===== config.mk =====
export PLATFORM = asap7
export DESIGN_NAME = alu_pipe_flat
export DESIGN_NICKNAME = d
export VERILOG_FILES = /design/src/rtl/alu_pkg.sv /design/src/rtl/alu_pipe_if.sv /design/src/rtl/alu_mul_seq.sv /design/src/rtl/alu_pipe.sv /design/src/flat_wrapper.sv
export SDC_FILE = /design/constraint.sdc
export NUM_CORES = 1
export LEC_CHECK = 0
export ABC_AREA = 1
export BUFFER_PORTS_ARGS = -buffer_cell BUFx2_ASAP7_75t_R
export CAP_MARGIN = 10
export CORE_ASPECT_RATIO = 0.6
export CORE_MARGIN = 1.2
export CORE_UTILIZATION = 40
export CORNER = BC
export CTS_BUF_LIST = BUFx2_ASAP7_75t_R
export CTS_CLUSTER_SIZE = 28
export DETAILED_ROUTE_END_ITERATION = 8
export GPL_ROUTABILITY_DRIVEN = 0
export GPL_TIMING_DRIVEN = 0
export SLEW_MARGIN = 0
export SYNTH_ARGS = -nofsm -noshare
export SYNTH_HDL_FRONTEND = slang
export SYNTH_HIERARCHICAL = 1
export SYNTH_MINIMUM_KEEP_SIZE = 0
export SYNTH_SLANG_ARGS = --single-unit

===== constraint.sdc =====
# times in ps, capacitances in fF
create_clock -name clk -period 236 [get_ports clk]
set_input_delay 11.8 -clock clk [delete_from_list [all_inputs] [get_ports clk]]
set_output_delay 11.8 -clock clk [all_outputs]
set_load 1 [all_outputs]

===== src/rtl/alu_pkg.sv =====
// Shared opcode, FSM-state and flag-bundle definitions for the pipelined ALU.
package alu_pkg;

    localparam int unsigned OP_W = 4;

    localparam logic [OP_W-1:0] OP_ADD  = 4'b0000;
    localparam logic [OP_W-1:0] OP_SUB  = 4'b0001;
    localparam logic [OP_W-1:0] OP_AND  = 4'b0010;
    localparam logic [OP_W-1:0] OP_OR   = 4'b0011;
    localparam logic [OP_W-1:0] OP_XOR  = 4'b0100;
    localparam logic [OP_W-1:0] OP_SLT  = 4'b0101;
    localparam logic [OP_W-1:0] OP_SLTU = 4'b0110;
    localparam logic [OP_W-1:0] OP_SLL  = 4'b0111;
    localparam logic [OP_W-1:0] OP_SRL  = 4'b1000;
    localparam logic [OP_W-1:0] OP_SRA  = 4'b1001;
    localparam logic [OP_W-1:0] OP_MUL  = 4'b1010;

    typedef enum logic [0:0] {
        ST_IDLE = 1'b0,
        ST_MUL  = 1'b1
    } state_t;

    // Bit positions inside the registered flag bundle
    localparam int unsigned FLG_ZERO  = 0;
    localparam int unsigned FLG_OVF   = 1;
    localparam int unsigned FLG_CARRY = 2;
    localparam int unsigned FLG_NEG   = 3;
    localparam int unsigned FLG_ILL   = 4;
    localparam int unsigned FLAG_W    = 5;

endpackage


===== src/rtl/alu_pipe_if.sv =====
// Operation/result handshake bundle between register-read, the ALU and writeback.
interface alu_pipe_if #(
    parameter int unsigned WIDTH = 16
);
    import alu_pkg::*;

    logic              in_valid;
    logic              in_ready;
    logic [OP_W-1:0]   in_op;
    logic [WIDTH-1:0]  in_a;
    logic [WIDTH-1:0]  in_b;
    logic              out_valid;
    logic              out_ready;
    logic [WIDTH-1:0]  out_result;
    logic              out_zero;
    logic              out_overflow;
    logic              out_carry;
    logic              out_negative;
    logic              out_illegal;
    logic              busy;

    modport slave (
        input  in_valid, in_op, in_a, in_b, out_ready,
        output in_ready, out_valid, out_result, out_zero, out_overflow,
               out_carry, out_negative, out_illegal, busy
    );

    modport master (
        output in_valid, in_op, in_a, in_b, out_ready,
        input  in_ready, out_valid, out_result, out_zero, out_overflow,
               out_carry, out_negative, out_illegal, busy
    );

endinterface


===== src/rtl/alu_mul_seq.sv =====
// Iterative unsigned shift-add multiplier, one partial product per cycle.
// Present only when ALU_PIPE_MUL_EN is defined.
`ifdef ALU_PIPE_MUL_EN
module alu_mul_seq #(
    parameter int unsigned WIDTH = 16
) (
    input  logic                 clk,
    input  logic                 rst_n,
    input  logic                 i_start,
    input  logic [WIDTH-1:0]     i_a,
    input  logic [WIDTH-1:0]     i_b,
    output logic                 o_done_c,
    output logic [2*WIDTH-1:0]   o_prod_c
);

    localparam int unsigned SHAMT_W = $clog2(WIDTH);
    localparam int unsigned CNT_W   = SHAMT_W + 1;
    localparam int unsigned PROD_W  = 2 * WIDTH;

    logic [CNT_W-1:0]  r_cnt;
    logic [PROD_W-1:0] r_prod;
    logic [PROD_W-1:0] r_mcand;
    logic [WIDTH-1:0]  r_mplier;
    logic [PROD_W-1:0] w_prod_next;

    assign w_prod_next = r_prod + (r_mplier[0] ? r_mcand : '0);

    // Last iteration is presented combinationally so the top registers it directly
    assign o_done_c = (r_cnt == CNT_W'(1));
    assign o_prod_c = w_prod_next;

    always_ff @(posedge clk or negedge rst_n) begin
        if (!rst_n) begin
            r_cnt    <= '0;
            r_prod   <= '0;
            r_mcand  <= '0;
            r_mplier <= '0;
        end else if (i_start) begin
            r_cnt    <= CNT_W'(WIDTH);
            r_prod   <= '0;
            r_mcand  <= PROD_W'(i_a);
            r_mplier <= i_b;
        end else if (r_cnt != '0) begin
            r_prod   <= w_prod_next;
            r_mcand  <= r_mcand << 1;
            r_mplier <= r_mplier >> 1;
            r_cnt    <= r_cnt - CNT_W'(1);
        end
    end

endmodule
`endif


===== src/rtl/alu_pipe.sv =====
// Registered ALU with valid/ready handshakes; absorbs writeback stalls.
// Define ALU_PIPE_MUL_EN to build the iterative multiplier (opcode 1010).
module alu_pipe #(
    parameter int unsigned WIDTH = 16
) (
    input  logic       clk,
    input  logic       rst_n,
    alu_pipe_if.slave  bus
);
    import alu_pkg::*;

    localparam int unsigned SHAMT_W = $clog2(WIDTH);

    logic                     w_idle;
    logic                     w_in_ready;
    logic                     w_accept;
    logic                     w_load_single;
    logic                     w_mul_fin;
    logic [WIDTH-1:0]         w_mul_res;
    logic [FLAG_W-1:0]        w_mul_flags;

    logic [WIDTH-1:0]         w_res;
    logic [FLAG_W-1:0]        w_flags;
    logic [WIDTH:0]           w_sum;
    logic [WIDTH:0]           w_diff;
    logic [SHAMT_W-1:0]       w_shamt;
    logic signed [WIDTH-1:0]  w_sra;
    logic                     w_ovf;
    logic                     w_carry;
    logic                     w_ill;

    logic                     r_valid;
    logic [WIDTH-1:0]         r_result;
    logic [FLAG_W-1:0]        r_flags;

    assign w_in_ready = w_idle && (!r_valid || bus.out_ready);
    assign w_accept   = bus.in_valid && w_in_ready;

`ifdef ALU_PIPE_MUL_EN
    state_t              r_state;
    logic                w_is_mul;
    logic                w_mul_start;
    logic                w_mul_done;
    logic [2*WIDTH-1:0]  w_mul_prod;

    assign w_is_mul      = (bus.in_op == OP_MUL);
    assign w_mul_start   = w_accept && w_is_mul;
    assign w_idle        = (r_state == ST_IDLE);
    assign w_load_single = w_accept && !w_is_mul;
    assign w_mul_fin     = (r_state == ST_MUL) && w_mul_done;

    alu_mul_seq #(.WIDTH(WIDTH)) u_mul (
        .clk      (clk),
        .rst_n    (rst_n),
        .i_start  (w_mul_start),
        .i_a      (bus.in_a),
        .i_b      (bus.in_b),
        .o_done_c (w_mul_done),
        .o_prod_c (w_mul_prod)
    );

    assign w_mul_res = w_mul_prod[WIDTH-1:0];

    always_comb begin
        w_mul_flags            = '0;
        w_mul_flags[FLG_ZERO]  = (w_mul_res == '0);
        w_mul_flags[FLG_OVF]   = |w_mul_prod[2*WIDTH-1:WIDTH];
        w_mul_flags[FLG_NEG]   = w_mul_res[WIDTH-1];
    end

    // IDLE -> MUL on multiply accept; back to IDLE with the final iteration
    always_ff @(posedge clk or negedge rst_n) begin
        if (!rst_n) begin
            r_state <= ST_IDLE;
        end else begin
            case (r_state)
                ST_IDLE: if (w_mul_start) r_state <= ST_MUL;
                ST_MUL:  if (w_mul_done)  r_state <= ST_IDLE;
                default: r_state <= ST_IDLE;
            endcase
        end
    end

    assign bus.busy = (r_state != ST_IDLE);
`else
    assign w_idle        = 1'b1;
    assign w_load_single = w_accept;
    assign w_mul_fin     = 1'b0;
    assign w_mul_res     = '0;
    assign w_mul_flags   = '0;
    assign bus.busy      = 1'b0;
`endif

    assign w_sum   = {1'b0, bus.in_a} + {1'b0, bus.in_b};
    assign w_diff  = {1'b0, bus.in_a} - {1'b0, bus.in_b};
    assign w_shamt = bus.in_b[SHAMT_W-1:0];
    assign w_sra   = $signed(bus.in_a) >>> w_shamt;

    // Single-cycle operation decode
    always_comb begin
        w_res   = '0;
        w_ovf   = 1'b0;
        w_carry = 1'b0;
        w_ill   = 1'b0;
        case (bus.in_op)
            OP_ADD: begin
                w_res   = w_sum[WIDTH-1:0];
                w_carry = w_sum[WIDTH];
                w_ovf   = (bus.in_a[WIDTH-1] == bus.in_b[WIDTH-1]) &&
                          (w_sum[WIDTH-1] != bus.in_a[WIDTH-1]);
            end
            OP_SUB: begin
                w_res   = w_diff[WIDTH-1:0];
                w_carry = w_diff[WIDTH];
                w_ovf   = (bus.in_a[WIDTH-1] != bus.in_b[WIDTH-1]) &&
                          (w_diff[WIDTH-1] != bus.in_a[WIDTH-1]);
            end
            OP_AND:  w_res = bus.in_a & bus.in_b;
            OP_OR:   w_res = bus.in_a | bus.in_b;
            OP_XOR:  w_res = bus.in_a ^ bus.in_b;
            OP_SLT:  w_res = WIDTH'($signed(bus.in_a) < $signed(bus.in_b));
            OP_SLTU: w_res = WIDTH'(bus.in_a < bus.in_b);
            OP_SLL:  w_res = bus.in_a << w_shamt;
            OP_SRL:  w_res = bus.in_a >> w_shamt;
            OP_SRA:  w_res = w_sra;
`ifdef ALU_PIPE_MUL_EN
            OP_MUL:  w_ill = 1'b0;
`endif
            default: w_ill = 1'b1;
        endcase
    end

    always_comb begin
        w_flags            = '0;
        w_flags[FLG_ZERO]  = (w_res == '0);
        w_flags[FLG_OVF]   = w_ovf;
        w_flags[FLG_CARRY] = w_carry;
        w_flags[FLG_NEG]   = w_res[WIDTH-1];
        w_flags[FLG_ILL]   = w_ill;
    end

    // Output registers hold while the consumer stalls
    always_ff @(posedge clk or negedge rst_n) begin
        if (!rst_n) begin
            r_valid  <= 1'b0;
            r_result <= '0;
            r_flags  <= '0;
        end else if (w_load_single) begin
            r_valid  <= 1'b1;
            r_result <= w_res;
            r_flags  <= w_flags;
        end else if (w_mul_fin) begin
            r_valid  <= 1'b1;
            r_result <= w_mul_res;
            r_flags  <= w_mul_flags;
        end else if (r_valid && bus.out_ready) begin
            r_valid  <= 1'b0;
        end
    end

    assign bus.in_ready     = w_in_ready;
    assign bus.out_valid    = r_valid;
    assign bus.out_result   = r_result;
    assign bus.out_zero     = r_flags[FLG_ZERO];
    assign bus.out_overflow = r_flags[FLG_OVF];
    assign bus.out_carry    = r_flags[FLG_CARRY];
    assign bus.out_negative = r_flags[FLG_NEG];
    assign bus.out_illegal  = r_flags[FLG_ILL];

endmodule


===== src/flat_wrapper.sv =====
// flat-port wrapper written by rule: the top's interface ports become plain ports
module alu_pipe_flat import alu_pkg::*;
#(
    parameter int unsigned WIDTH = 16
)
  (clk, rst_n, bus_in_valid, bus_in_op, bus_in_a, bus_in_b, bus_out_ready, bus_in_ready, bus_out_valid, bus_out_result, bus_out_zero, bus_out_overflow, bus_out_carry, bus_out_negative, bus_out_illegal, bus_busy);
  alu_pipe_if #(.WIDTH(WIDTH)) bus_i ();
  input  logic clk;
  input  logic rst_n;
  input wire logic [$bits(bus_i.in_valid)-1:0] bus_in_valid;
  input wire logic [$bits(bus_i.in_op)-1:0] bus_in_op;
  input wire logic [$bits(bus_i.in_a)-1:0] bus_in_a;
  input wire logic [$bits(bus_i.in_b)-1:0] bus_in_b;
  input wire logic [$bits(bus_i.out_ready)-1:0] bus_out_ready;
  output wire logic [$bits(bus_i.in_ready)-1:0] bus_in_ready;
  output wire logic [$bits(bus_i.out_valid)-1:0] bus_out_valid;
  output wire logic [$bits(bus_i.out_result)-1:0] bus_out_result;
  output wire logic [$bits(bus_i.out_zero)-1:0] bus_out_zero;
  output wire logic [$bits(bus_i.out_overflow)-1:0] bus_out_overflow;
  output wire logic [$bits(bus_i.out_carry)-1:0] bus_out_carry;
  output wire logic [$bits(bus_i.out_negative)-1:0] bus_out_negative;
  output wire logic [$bits(bus_i.out_illegal)-1:0] bus_out_illegal;
  output wire logic [$bits(bus_i.busy)-1:0] bus_busy;
  assign bus_i.in_valid = bus_in_valid;
  assign bus_i.in_op = bus_in_op;
  assign bus_i.in_a = bus_in_a;
  assign bus_i.in_b = bus_in_b;
  assign bus_i.out_ready = bus_out_ready;
  assign bus_in_ready = bus_i.in_ready;
  assign bus_out_valid = bus_i.out_valid;
  assign bus_out_result = bus_i.out_result;
  assign bus_out_zero = bus_i.out_zero;
  assign bus_out_overflow = bus_i.out_overflow;
  assign bus_out_carry = bus_i.out_carry;
  assign bus_out_negative = bus_i.out_negative;
  assign bus_out_illegal = bus_i.out_illegal;
  assign bus_busy = bus_i.busy;
  alu_pipe #(.WIDTH(WIDTH)) u_core (.clk(clk), .rst_n(rst_n), .bus(bus_i));
endmodule

===== asap7_excerpts/config.mk =====
# Excerpt of asap7/config.mk
# The design's config.mk overrides what is set with ?=.
export DONT_USE_CELLS          = *x1p*_ASAP7* *xp*_ASAP7*
export DONT_USE_CELLS          += SDF* ICG*
export IO_PLACER_H             ?= M4
export IO_PLACER_V             ?= M5
export PLACE_DENSITY ?= 0.60
export MIN_ROUTING_LAYER       ?= M2
export MIN_CLK_ROUTING_LAYER   ?= M4
export MAX_ROUTING_LAYER       ?= M7

===== asap7_excerpts/tech.lef =====
# Excerpt of asap7/lef/asap7_tech_1x_201209.lef
LAYER M1
  TYPE ROUTING ;
  DIRECTION VERTICAL ;
  PITCH 0.036 ;
  WIDTH 0.018 ;
END M1
LAYER M2
  TYPE ROUTING ;
  DIRECTION HORIZONTAL ;
  WIDTH 0.018 ;
  PITCH 0.045 0.036 ;
END M2
LAYER M3
  TYPE ROUTING ;
  DIRECTION VERTICAL ;
  PITCH 0.036 ;
  WIDTH 0.018 ;
END M3
LAYER M4
  TYPE ROUTING ;
  DIRECTION HORIZONTAL ;
  PITCH 0.048 ;
  WIDTH 0.024 ;
END M4
LAYER M5
  TYPE ROUTING ;
  DIRECTION VERTICAL ;
  PITCH 0.048 ;
  WIDTH 0.024 ;
END M5
LAYER M6
  TYPE ROUTING ;
  DIRECTION HORIZONTAL ;
  PITCH 0.064 ;
  WIDTH 0.032 ;
END M6
LAYER M7
  TYPE ROUTING ;
  DIRECTION VERTICAL ;
  PITCH 0.064 ;
  WIDTH 0.032 ;
  TYPE ROUTING ;
  DIRECTION VERTICAL ;
END M7
# Excerpt of asap7/lef/asap7sc7p5t_28_R_1x_220121a.lef
SITE asap7sc7p5t
  CLASS CORE ;
  SIZE 0.054 BY 0.270 ;
END asap7sc7p5t

===== asap7_excerpts/setRC.tcl =====
# Excerpt of asap7/setRC.tcl
# kohm/um and fF/um, for estimates until the routed wires are extracted.
set_layer_rc -layer M2 -resistance 4.62311E-02 -capacitance 1.84542E-01
set_layer_rc -layer M3 -resistance 3.63251E-02 -capacitance 1.53955E-01
set_layer_rc -layer M4 -resistance 2.03083E-02 -capacitance 1.89434E-01
set_layer_rc -layer M5 -resistance 1.93005E-02 -capacitance 1.71593E-01
set_layer_rc -layer M6 -resistance 1.18619E-02 -capacitance 1.76146E-01
set_layer_rc -layer M7 -resistance 1.25311E-02 -capacitance 1.47030E-01
set_wire_rc -signal -resistance 3.23151E-02 -capacitance 1.73323E-01
set_wire_rc -clock -resistance 5.13971E-02 -capacitance 1.44549E-01

===== asap7_excerpts/cells.lib =====
/* Parts of the Liberty data used for synthesis and timing (excerpt, values as in the source). It
   holds, for a selection of cell families, the type with the most instances after synthesis (run
   1). Some cells of the worst setup path after layout (run 1) are included. Delay tables are given
   for some arcs of that path. Units and nominal conditions, the same in each file, are given once.
   Everything else is left out. */
/* asap7/lib/NLDM/asap7sc7p5t_AO_RVT_FF_nldm_211120.lib.gz */
library (asap7sc7p5t_AO_RVT_FF_nldm_211120) {
  delay_model : table_lookup;
  capacitive_load_unit (1,ff);
  leakage_power_unit : "1pW";
  time_unit : "1ps";
  voltage_unit : "1V";
  nom_temperature : 0;
  nom_voltage : 0.77;
  operating_conditions (PVT_0P77V_0C) {
    process : 1;
    temperature : 0;
    voltage : 0.77;
  }
  cell (AOI21x1_ASAP7_75t_R) {
    area : 0.11664;
    leakage_power () {
      value : 80.7926;
    }
    pin (Y) {
      direction : output;
      function : "(!A1 * !B) + (!A2 * !B)";
      max_capacitance : 23.04;
    }
    pin (A1) {
      direction : input;
      capacitance : 1.23979;
    }
    pin (A2) {
      direction : input;
      capacitance : 1.08977;
    }
    pin (B) {
      direction : input;
      capacitance : 1.24162;
    }
  }
}
/* asap7/lib/NLDM/asap7sc7p5t_INVBUF_RVT_FF_nldm_220122.lib.gz */
library (asap7sc7p5t_INVBUF_RVT_FF_nldm_211120) {
  lu_table_template (delay_template_7x7_x1) {
    variable_1 : input_net_transition;
    variable_2 : total_output_net_capacitance;
  }
  cell (BUFx3_ASAP7_75t_R) {
    area : 0.08748;
    pin (Y) {
      direction : output;
      function : "A";
      max_capacitance : 92.16;
      timing () {
        related_pin : "A";
        timing_sense : positive_unate;
        timing_type : combinational;
        cell_rise (delay_template_7x7_x1) {
          index_1 ("5, 10, 20, 40, 80, 160, 320");
          index_2 ("1.44, 2.88, 5.76, 11.52, 23.04, 46.08, 92.16");
          values ( \
            "11.5991, 13.2707, 16.1685, 21.4832, 31.7658, 52.1587, 92.8633", \
            "13.1278, 14.7776, 17.6644, 22.9715, 33.2555, 53.6453, 94.3518", \
            "15.8255, 17.495, 20.3944, 25.6585, 35.9459, 56.3511, 97.0527", \
            "19.397, 21.1285, 24.0605, 29.4169, 39.6587, 60.0748, 100.767", \
            "24.01, 25.8579, 28.8689, 34.2457, 44.549, 64.9698, 105.804", \
            "29.7434, 31.8028, 35.0564, 40.4207, 50.6544, 71.1613, 111.883", \
            "36.184, 38.5544, 42.1955, 48.0169, 58.3653, 78.6883, 119.356" \
          );
        }
      }
    }
    pin (A) {
      direction : input;
      capacitance : 0.693513;
    }
  }
  cell (INVx1_ASAP7_75t_R) {
    area : 0.04374;
    leakage_power () {
      value : 32.6162;
    }
    pin (Y) {
      direction : output;
      function : "!A";
      max_capacitance : 46.08;
    }
    pin (A) {
      direction : input;
      capacitance : 0.683716;
    }
  }
}
/* asap7/lib/NLDM/asap7sc7p5t_OA_RVT_FF_nldm_211120.lib.gz */
library (asap7sc7p5t_OA_RVT_FF_nldm_211120) {
  lu_table_template (delay_template_7x7_x1) {
    variable_1 : input_net_transition;
    variable_2 : total_output_net_capacitance;
  }
  cell (OAI21x1_ASAP7_75t_R) {
    area : 0.11664;
    pin (Y) {
      direction : output;
      function : "(!A1 * !A2) + (!B)";
      max_capacitance : 46.08;
      timing () {
        related_pin : "A1";
        timing_sense : negative_unate;
        timing_type : combinational;
        cell_rise (delay_template_7x7_x1) {
          index_1 ("5, 10, 20, 40, 80, 160, 320");
          index_2 ("0.72, 1.44, 2.88, 5.76, 11.52, 23.04, 46.08");
          values ( \
            "7.6241, 9.54004, 13.247, 20.5936, 35.1885, 64.3767, 122.719", \
            "9.12952, 11.0154, 14.7337, 22.0504, 36.7651, 65.9289, 124.215", \
            "11.6419, 13.9745, 17.9575, 25.3339, 39.8842, 68.9281, 127.262", \
            "15.0582, 18.0923, 23.2044, 31.831, 46.4458, 75.3441, 133.735", \
            "19.9028, 23.8258, 30.5066, 41.588, 58.9753, 88.3953, 146.111", \
            "27.3357, 32.2726, 40.6349, 55.1452, 78.124, 113.971, 172.629", \
            "39.0794, 45.3435, 56.0742, 74.0835, 104.022, 150.002, 223.298" \
          );
        }
      }
    }
    pin (A1) {
      direction : input;
      capacitance : 1.23921;
    }
    pin (A2) {
      direction : input;
      capacitance : 1.07892;
    }
    pin (B) {
      direction : input;
      capacitance : 1.37889;
    }
  }
}
/* asap7/lib/NLDM/asap7sc7p5t_SIMPLE_RVT_FF_nldm_211120.lib.gz */
library (asap7sc7p5t_SIMPLE_RVT_FF_nldm_250407) {
  lu_table_template (delay_template_7x7) {
    variable_1 : input_net_transition;
    variable_2 : total_output_net_capacitance;
  }
  cell (NAND2x1_ASAP7_75t_R) {
    area : 0.08748;
    cell_leakage_power : 73.0228;
    leakage_power () {
      value : 73.0228;
    }
    pin (Y) {
      direction : output;
      function : "(!A) + (!B)";
      max_capacitance : 46.08;
    }
    pin (A) {
      direction : input;
      capacitance : 1.07898;
    }
    pin (B) {
      direction : input;
      capacitance : 1.08055;
    }
  }
  cell (NAND3x1_ASAP7_75t_R) {
    area : 0.16038;
    pin (Y) {
      direction : output;
      function : "(!A) + (!B) + (!C)";
      max_capacitance : 46.08;
      timing () {
        related_pin : "A";
        timing_sense : negative_unate;
        timing_type : combinational;
        cell_rise (delay_template_7x7) {
          index_1 ("5, 10, 20, 40, 80, 160, 320");
          index_2 ("0.72, 1.44, 2.88, 5.76, 11.52, 23.04, 46.08");
          values ( \
            "7.12961, 9.28674, 13.3664, 21.1675, 36.4305, 66.7343, 127.234", \
            "8.72899, 10.8343, 14.9172, 22.7867, 38.1283, 68.4893, 129.019", \
            "11.1919, 13.8669, 18.2093, 26.0992, 41.4956, 71.9561, 132.534", \
            "14.7761, 18.2424, 23.8799, 32.908, 48.3704, 78.898, 139.546", \
            "20.2389, 24.7138, 32.1917, 43.9108, 62.196, 92.8937, 153.411", \
            "28.9161, 34.7815, 44.5006, 59.8166, 83.8355, 120.64, 181.924", \
            "43.3181, 50.9037, 63.4919, 83.7438, 115.192, 163.625, 237.752" \
          );
        }
      }
    }
    pin (A) {
      direction : input;
      capacitance : 1.42068;
    }
    pin (B) {
      direction : input;
      capacitance : 1.38196;
    }
    pin (C) {
      direction : input;
      capacitance : 1.33341;
    }
  }
}

# Cells and area after synthesis (run 1), for the excerpt's cell types
[synth_cells_by_type] cell="NAND2x1" n=151 area_um2=13.209
[synth_cells_by_type] cell="INVx1" n=116 area_um2=5.074
[synth_cells_by_type] cell="AOI21x1" n=112 area_um2=13.064
[synth_cells_by_type] cell="OAI21x1" n=87 area_um2=10.148
[synth_cells_by_type] cell="NAND3x1" n=25 area_um2=4.010
[synth_cells_by_type] cell="BUFx3" n=7 area_um2=0.612
[synth_cells_by_type] cell="types not in the excerpt (36)" n=409 area_um2=48.610
[synth_cells_by_type] cell="all cells" n=907 area_um2=94.726

# Worst setup path after layout (run 1), arc by arc
# Loads are pin plus wire capacitance. Wire resistance can move a delay away from a plain table lookup.
[layout_launch] path_type="input port to flip-flop" input_arrival_ps=11.8
[layout_arcs] cell="BUFx2" pins="A -> Y" edges="rise -> rise" wire_delay_in_ps=0.1 input_slew_ps=0.2 load_fF=2.54 arc_delay_ps=13.0
[layout_arcs] cell="BUFx2" pins="A -> Y" edges="rise -> rise" wire_delay_in_ps=0.2 input_slew_ps=10.8 load_fF=6.76 arc_delay_ps=21.8
[layout_arcs] cell="INVx1" pins="A -> Y" edges="rise -> fall" wire_delay_in_ps=0.7 input_slew_ps=24.3 load_fF=2.88 arc_delay_ps=15.2
[layout_arcs] cell="FAx1" pins="CI -> CON" edges="fall -> rise" wire_delay_in_ps=0.2 input_slew_ps=19.6 load_fF=2.94 arc_delay_ps=29.6
[layout_arcs] cell="INVx1" pins="A -> Y" edges="rise -> fall" wire_delay_in_ps=0.3 input_slew_ps=48.4 load_fF=1.13 arc_delay_ps=12.0
[layout_arcs] cell="NOR2x1" pins="A -> Y" edges="fall -> rise" wire_delay_in_ps=0.1 input_slew_ps=15.5 load_fF=2.41 arc_delay_ps=13.8
[layout_arcs] cell="OAI21x1" pins="A2 -> Y" edges="rise -> fall" wire_delay_in_ps=0.1 input_slew_ps=19.5 load_fF=3.21 arc_delay_ps=13.7
[layout_arcs] cell="OAI21x1" pins="A1 -> Y" edges="fall -> rise" wire_delay_in_ps=0.7 input_slew_ps=20.4 load_fF=5.25 arc_delay_ps=23.6
[layout_arcs] cell="BUFx3" pins="A -> Y" edges="rise -> rise" wire_delay_in_ps=1.4 input_slew_ps=38.4 load_fF=1.17 arc_delay_ps=18.8
[layout_arcs] cell="NAND2x1" pins="B -> Y" edges="rise -> fall" wire_delay_in_ps=0.1 input_slew_ps=6.8 load_fF=1.16 arc_delay_ps=6.5
[layout_arcs] cell="AOI21x1" pins="A2 -> Y" edges="fall -> rise" wire_delay_in_ps=0.1 input_slew_ps=9.5 load_fF=1.36 arc_delay_ps=10.3
[layout_arcs] cell="OAI21x1" pins="A1 -> Y" edges="rise -> fall" wire_delay_in_ps=0.1 input_slew_ps=20.7 load_fF=1.46 arc_delay_ps=9.6
[layout_arcs] cell="NAND3x1" pins="B -> Y" edges="fall -> rise" wire_delay_in_ps=0.2 input_slew_ps=17.6 load_fF=2.11 arc_delay_ps=17.2
[layout_arcs] cell="NOR2x1" pins="A -> Y" edges="rise -> fall" wire_delay_in_ps=0.3 input_slew_ps=24.1 load_fF=1.93 arc_delay_ps=15.1
[layout_arcs] cell="NAND3x1" pins="A -> Y" edges="fall -> rise" wire_delay_in_ps=0.4 input_slew_ps=17.4 load_fF=1.73 arc_delay_ps=13.9
[layout_arcs] cell="OAI21x1" pins="A2 -> Y" edges="rise -> fall" wire_delay_in_ps=0.3 input_slew_ps=20.6 load_fF=0.72 arc_delay_ps=8.4
[layout_capture] arrival_ps=259.3 required_time_ps=268.5 path_slack_ps=9.2

==> qor.txt, run 1 <==
Setup-failing EPs final - 0
Initial core utilization - 41.2%
Drt pass-1 iters - 3
Synth area leader - NAND2x1
CTS tree - done
Critical Path Stages - 16
Crit start category - input port
Ys async rst share - 100%
Clock sink count - 21
Clock share of power - 7.8%
Critical path class - input port to register
Flop pwr share - 15.8%
F_max - 4.41 GHz
CTS clock-pin slew for the worst setup and hold paths - 25 ps
Vias - 8111
Tcrit/Tclk final - 96.1%
Final Hold Vio Count - 0
Vias/cell - 7.54
Top cell type's share of synthesized area - 13.9%
WL M3 - 983 um
Fill cell count - 1313
DIE HEIGHT - 14.3 um
Worst flop-to-flop path startpoint - u_core/bus.out_valid
Cell Pwr Density - 8070 nW/um^2
Top-count cell post-synth - NAND2x1
Reg-to-reg endpoint - u_core/r_flags[0]
IO buf count - 48
CP Capture Point - u_core/r_flags[0]
CTS Buffer Depth - 2
WL M2 - 1310 um
Dpl cell area - 102 um^2
Leakage - 62.1 nW
Hold WC Path Type - input port to async pin
Setup TNS - 0 ps
Max-slew violation count - 0
Clock skew - 3.16 ps
H-tree depth - 1
Total CTS buffers - 3
Gr ovfl total - 0
Comb pwr share - 76.4%
M4 routed WL - 430 um
Reg2reg path depth - 14
Critical Path, Cell by Cell - BUFx2 > BUFx2 > INVx1 > FAx1 > INVx1 > NOR2x1 > OAI21x1 > OAI21x1 > BUFx3 > NAND2x1 > AOI21x1 > OAI21x1 > NAND3x1 > NOR2x1 > NAND3x1 > OAI21x1
Vias in the first global route - 6884
Outcome - finished, final reports clean
Critical path buffers and inverters - 5
Synth top cells by count - NAND2x1 (151), INVx1 (116), AOI21x1 (112)
Maximum VDD drop - 0.00458 V
Max_slew headroom - 77.0%
Die Wd - 22.3 um
Largest net degree at the start of global routing - 22
Cell area after layout - 103 um^2
Crit Path Max Fanout - 6
RSZ-0062 raised after global routing - no
Internal Pwr Total - 372 uW
Top post-synthesis cells by area - NAND2x1 (14%), AOI21x1 (14%), OAI21x1 (11%), NOR2x1 (10%), DFFASRHQNx1 (8.4%)
Final net count - 1033
Main synth FF type - DFFASRHQNx1
Mapped Cells - 907
CP max stage delay - 30 ps
Flip-flop and latch area - 7.96 um^2
Root buffer cell - BUFx2
Minimum clock period - 227 ps
Pwr Total - 831 uW
Final ANT Viol Nets - 0
Post-DP HPWL - 2430 um
Worst EP required - 269 ps
R2R Setup Slk - 11 ps
Row Count - 43
Routed len/inst - 2.57 um
Yosys cell types - 42
Sw frac - 55.2%
DR iter-0 viols - 118
Top Ports - 64
P_sw - 458 uW
Worst Max-Slew Pin Slew - 73.5 ps
CP top delay family - buffers and inverters
Area of the multi-input gates - 76.4 um^2
Register area share after synthesis - 8.40%
Synth Cell Area - 94.7 um^2
Syn avg cell area - 0.104 um^2
Crit-path most repeated cell - OAI21x1
Launch point of the critical path - bus_in_a[1]
First-pass GRT wire length - 4060 um
Die area - 319 um^2
Number of diodes - 0
Drc violations - 0
Worst skew pair latency - 36 ps
Placeable Area - 230 um^2
Number of max-capacitance violations reported - 0
Area growth syn-to-layout - 8.70%
Critical Path End Type - register
Number of synthesized register bits - 21
Share of layout cells above drive strength 1 - 24.6%
Critical path's slowest cell - FAx1
Tot GR Track Use - 10.2%
Crit path DAT - 259 ps
Final WL - 2760 um
Yosys Warn Count - 33
==> logic make-up (layout without fill, tap and decap cells) <==
family                     count (synthesis)  in the layout  synth area share (%)
AOI/OAI and AO/OA                        304            304                  36.1
xor gates and xnor gates                  20             20                  3.40
adders and majority gates                  4              4                 0.708
buffers and inverters                    177            240                  11.0
DFF                                       21             21                  8.40
other                                      2             22                0.0924
and+or+nand+nor                          379            379                  40.2
==> through the flow <==
| step | instances | setup WS, ps | util (%) | hold slack (ps) |
|---|---|---|---|---|
| 4_1_cts | 1070 | 1.46 | 44.5 | 2.29 |
| 3_3_place_gp | 1061 | -37.9 | 44.2 | 22.1 |
| 2_1_floorplan | 927 | 8.24 | - | -5.10 |
| 3_5_place_dp | 1061 | -36.1 | 44.2 | 21.7 |
| 6_report | 1076 | 9.21 | 44.8 | 2.71 |
| 5_1_grt | 1076 | 0.278 | 44.8 | 2.98 |
==> power by group through the flow <==
| stage | sequential [mW] | combinational, mW | clock, mW |
|---|---|---|---|
| floorplan | 0.134 | 0.511 | 0 |
| global placement | 0.135 | 0.621 | 0 |
| detailed placement | 0.135 | 0.622 | 0 |
| CTS | 0.132 | 0.626 | 0.0647 |
| global route | 0.133 | 0.661 | 0.0681 |
| finish | 0.132 | 0.635 | 0.0644 |
==> layout by cell type, fill, tap and decap left out, types with 17 or more instances in the layout <==
master / netlist / layout
OAI21x1: 87 / 87
NOR2x1: 111 / 110
DFFASRHQNx1: 21 / 21
NOR3x1: 17 / 17
NAND2x2: 15 / 17
OA21x2: 26 / 26
INVx1: 116 / 116
AOI21x1: 112 / 112
AO21x1: 57 / 57
NAND3x1: 25 / 25
AND2x2: 30 / 30
BUFx2: 16 / 73
TIEHIx1: 1 / 21
NAND2x1: 151 / 149
==> cell type report <==
class	count	area share, %
clock buffer	4	0.283
tie	22	0.935
inverter	137	6.22
timing repair buffer	59	4.26
tap	86	2.44
sequential	21	7.73
multi-input combinational	707	74.2
buffer	40	3.94
==> state kept, by name, indices dropped and copies added (netlist names) <==
register,flops
u_core/bus.out_result,15
u_core/bus.out_valid,1
u_core/r_flags,5
==> tightest hold or removal path, stage by stage <==
cell and delay [ps]:
BUFx2 10, BUFx2 11, BUFx2 32
==> per-layer routing <==
layer	share of wire, %	global-route usage (%)
M2	48	29.9
M3	36	14.6
M4	16	4.75
M5	1.2	0.707
M6	0	0
M7	0	0
==> worst min path at each step <==
stage                              from                        to
final                             rst_n  u_core/bus.out_result[3]
after global routing      bus_out_ready      u_core/bus.out_valid
after CTS                 bus_out_ready      u_core/bus.out_valid
after detailed placement          rst_n  u_core/bus.out_result[3]
after global placement            rst_n  u_core/bus.out_result[6]
after floorplan                   rst_n  u_core/bus.out_result[0]
==> timing repair <==
action | in CTS | in global routing
setup buffers | 0 | 6
resized for setup | 1 | 2
gates cloned | 0 | 0
pin swaps | 0 | 4
hold buffers | 5 | 0
endpoints found under the setup margin | 1 | 1
hold endpoints to repair | 22 | 0
Power figures use the tool's default switching activity.
==> run 2: changes to the inputs <==
==> constraint.sdc (replaced) <==
# times in ps, capacitances in fF
create_clock -name clk -period 266 [get_ports clk]
set_input_delay 13.3 -clock clk [delete_from_list [all_inputs] [get_ports clk]]
set_output_delay 13.3 -clock clk [all_outputs]
set_load 1 [all_outputs]
==> run 2 against run 1 <==
Effect of this change:
- first-iteration DRC count grew 8.5%
- combinational power shrank 12%
- worst setup slack gained 18 ps
- die area is the same
- final area shrank 0.68%
- non-clock buffer count shrank 6
- critical path type is now register to register
- critical endpoint unchanged
- highest routed layer unchanged
==> qor.txt, run 2 (synthesized netlist as in run 1, its figures left out) <==
Crit-path most repeated cell - NAND2x1
Setup-failing EPs final - 0
Post-CTS Setup Inserts - 0
Placeable Area - 230 um^2
Cell Pwr Density - 7140 nW/um^2
Tot GR Track Use - 10.2%
Fill cell count - 1314
Outcome - finished, final reports clean
Worst EP required - 301 ps
Routed len/inst - 2.58 um
Reg2reg path depth - 14
Critical Path, Cell by Cell - INVx2 > NAND2x1 > NAND2x1 > INVx1 > OAI21x1 > AOI21x1 > NAND2x1 > NOR2x1 > NAND2x1 > NOR2x1 > NAND3x1 > NOR2x1 > NAND3x1 > OAI21x1
First-pass GRT wire length - 4070 um
Critical Path End Type - register
RSZ-0062 raised after global routing - no
Drc violations - 0
Clock sink count - 21
Die Wd - 22.3 um
Top Ports - 64
Clock skew - 2.89 ps
Maximum VDD drop - 0.00405 V
Final WL - 2760 um
CP Capture Point - u_core/r_flags[0]
Max-slew violation count - 0
Launch point of the critical path - u_core/bus.out_valid
Root buffer cell - BUFx2
Tcrit/Tclk final - 89.8%
DP Cell Count - 1061
Gr ovfl total - 0
Die area - 319 um^2
Post-DP HPWL - 2430 um
Worst flop-to-flop path startpoint - u_core/bus.out_valid
CTS tree - done
Leakage - 61.5 nW
Vias - 8080
Worst Max-Slew Pin Slew - 74.2 ps
Hold WC Path Type - input port to async pin
DIE HEIGHT - 14.3 um
Final ANT Viol Nets - 0
WL M2 - 1300 um
Largest net degree at the start of global routing - 22
Number of max-capacitance violations reported - 0
Max Used Layer - M5
Final Hold Vio Count - 0
Crit path DAT - 274 ps
Minimum clock period - 239 ps
Reg-to-reg endpoint - u_core/r_flags[0]
Commonest non-fill, non-tap cell in the layout - NAND2x1
Dpl cell area - 102 um^2
Initial core utilization - 41.2%
Total CTS buffers - 3
Largest register FFs - 15
H-tree depth - 1
Number of diodes - 0
Vias in the first global route - 6887
CTS Buffer Depth - 2
F_max - 4.19 GHz
Crit Path Max Fanout - 10
IO buf count - 48
DR iter-0 viols - 128
M4 routed WL - 445 um
Crit start category - register
Share of layout cells above drive strength 1 - 23.9%
Critical path class - register to register
Non-filler cells in the finished layout - 1070
Final net count - 1027
Worst skew pair latency - 35 ps
Drt pass-1 iters - 4
Area growth syn-to-layout - 7.96%
Critical path's slowest cell - DFFASRHQNx1
Cell area after layout - 102 um^2
Vias/cell - 7.55
CP max stage delay - 45 ps
Most frequent cells in the layout - NAND2x1 (151), INVx1 (116), AOI21x1 (112)
R2R Setup Slk - 27 ps
WL M3 - 979 um
CTS clock-pin slew for the worst setup and hold paths - 26 ps
Max_slew headroom - 76.8%
Row Count - 43
run 2: cell types whose count changed in the layout (fill, tap and decap cells not counted):
cell / previous run / this run
NOR2x1: 110 / 111
NOR2x2: 12 / 11
NAND2x2: 17 / 15
BUFx3: 13 / 7
NAND2x1: 149 / 151
run 2: metal layers:
metal | vias to the layer above | GRT usage [%]
M2 | 4340 | 29.9
M7 | - | 0
M4 | 46 | 4.75
M6 | 0 | 0
M5 | 0 | 0.707
M1 | 3054 | -
M3 | 640 | 14.6
run 2: worst min-delay path by stage:
stage / from / endpoint / slack [ps] / cells past startpoint
floorplan: rst_n / u_core/bus.out_result[0] / -4 / 0
global placement: rst_n / u_core/bus.out_result[6] / 24 / 1
detailed placement: rst_n / u_core/bus.out_result[3] / 23 / 1
CTS: bus_out_ready / u_core/bus.out_valid / 4 / 4
global route: bus_out_ready / u_core/bus.out_valid / 4 / 4
finish: rst_n / u_core/bus.out_result[3] / 4 / 3
run 2: area by class of cell:
class                   instances  area [um^2]  share of cell area (%)
multi-input cells             707         76.2                    74.5
inverters                     137         6.40                    6.26
plain buffers                  40         4.05                    3.96
clock buffers                   4        0.292                   0.285
tie cells                      22        0.962                   0.941
repair buffers                 53         3.86                    3.78
flip-flops and latches         21         7.96                    7.78
well taps                      86         2.51                    2.45
run 2: timing repair:
item,in CTS,in global routing
hold buffers,5,0
resized for setup,0,0
hold endpoints to repair,22,0
run 2: worst max-delay path: cells and delay by family (launching register included):
family / cells / cell delay [ps]
buffers and inverters: 2 / 33
flip-flops: 1 / 45
AND/OR/NAND/NOR: 9 / 127
AO/OA/AOI/OAI: 3 / 27
run 2: through the flow:
step | hold WS [ps] | power, mW | utilization, % | setup TNS [ps] | worst slack, ps
final | 4.30 | 0.731 | 44.4 | 0 | 27.1
after global routing | 4.48 | 0.758 | 44.4 | 0 | 16.0
after global placement | 23.6 | 0.671 | 44.2 | -9.45 | -9.45
after detailed placement | 23.2 | 0.671 | 44.2 | -7.61 | -7.61
after floorplan | -3.60 | 0.572 | - | 0 | 36.7
after CTS | 3.79 | 0.729 | 44.4 | 0 | 27.4
run 2: power by group:
part | switching (mW) | leakage [nW] | internal (mW) | total, mW
sequential | 0.00679 | 2.30 | 0.110 | 0.117
clock | 0.0367 | 0.174 | 0.0202 | 0.0569
combinational | 0.361 | 59.0 | 0.196 | 0.557
total | 0.404 | 61.5 | 0.326 | 0.731
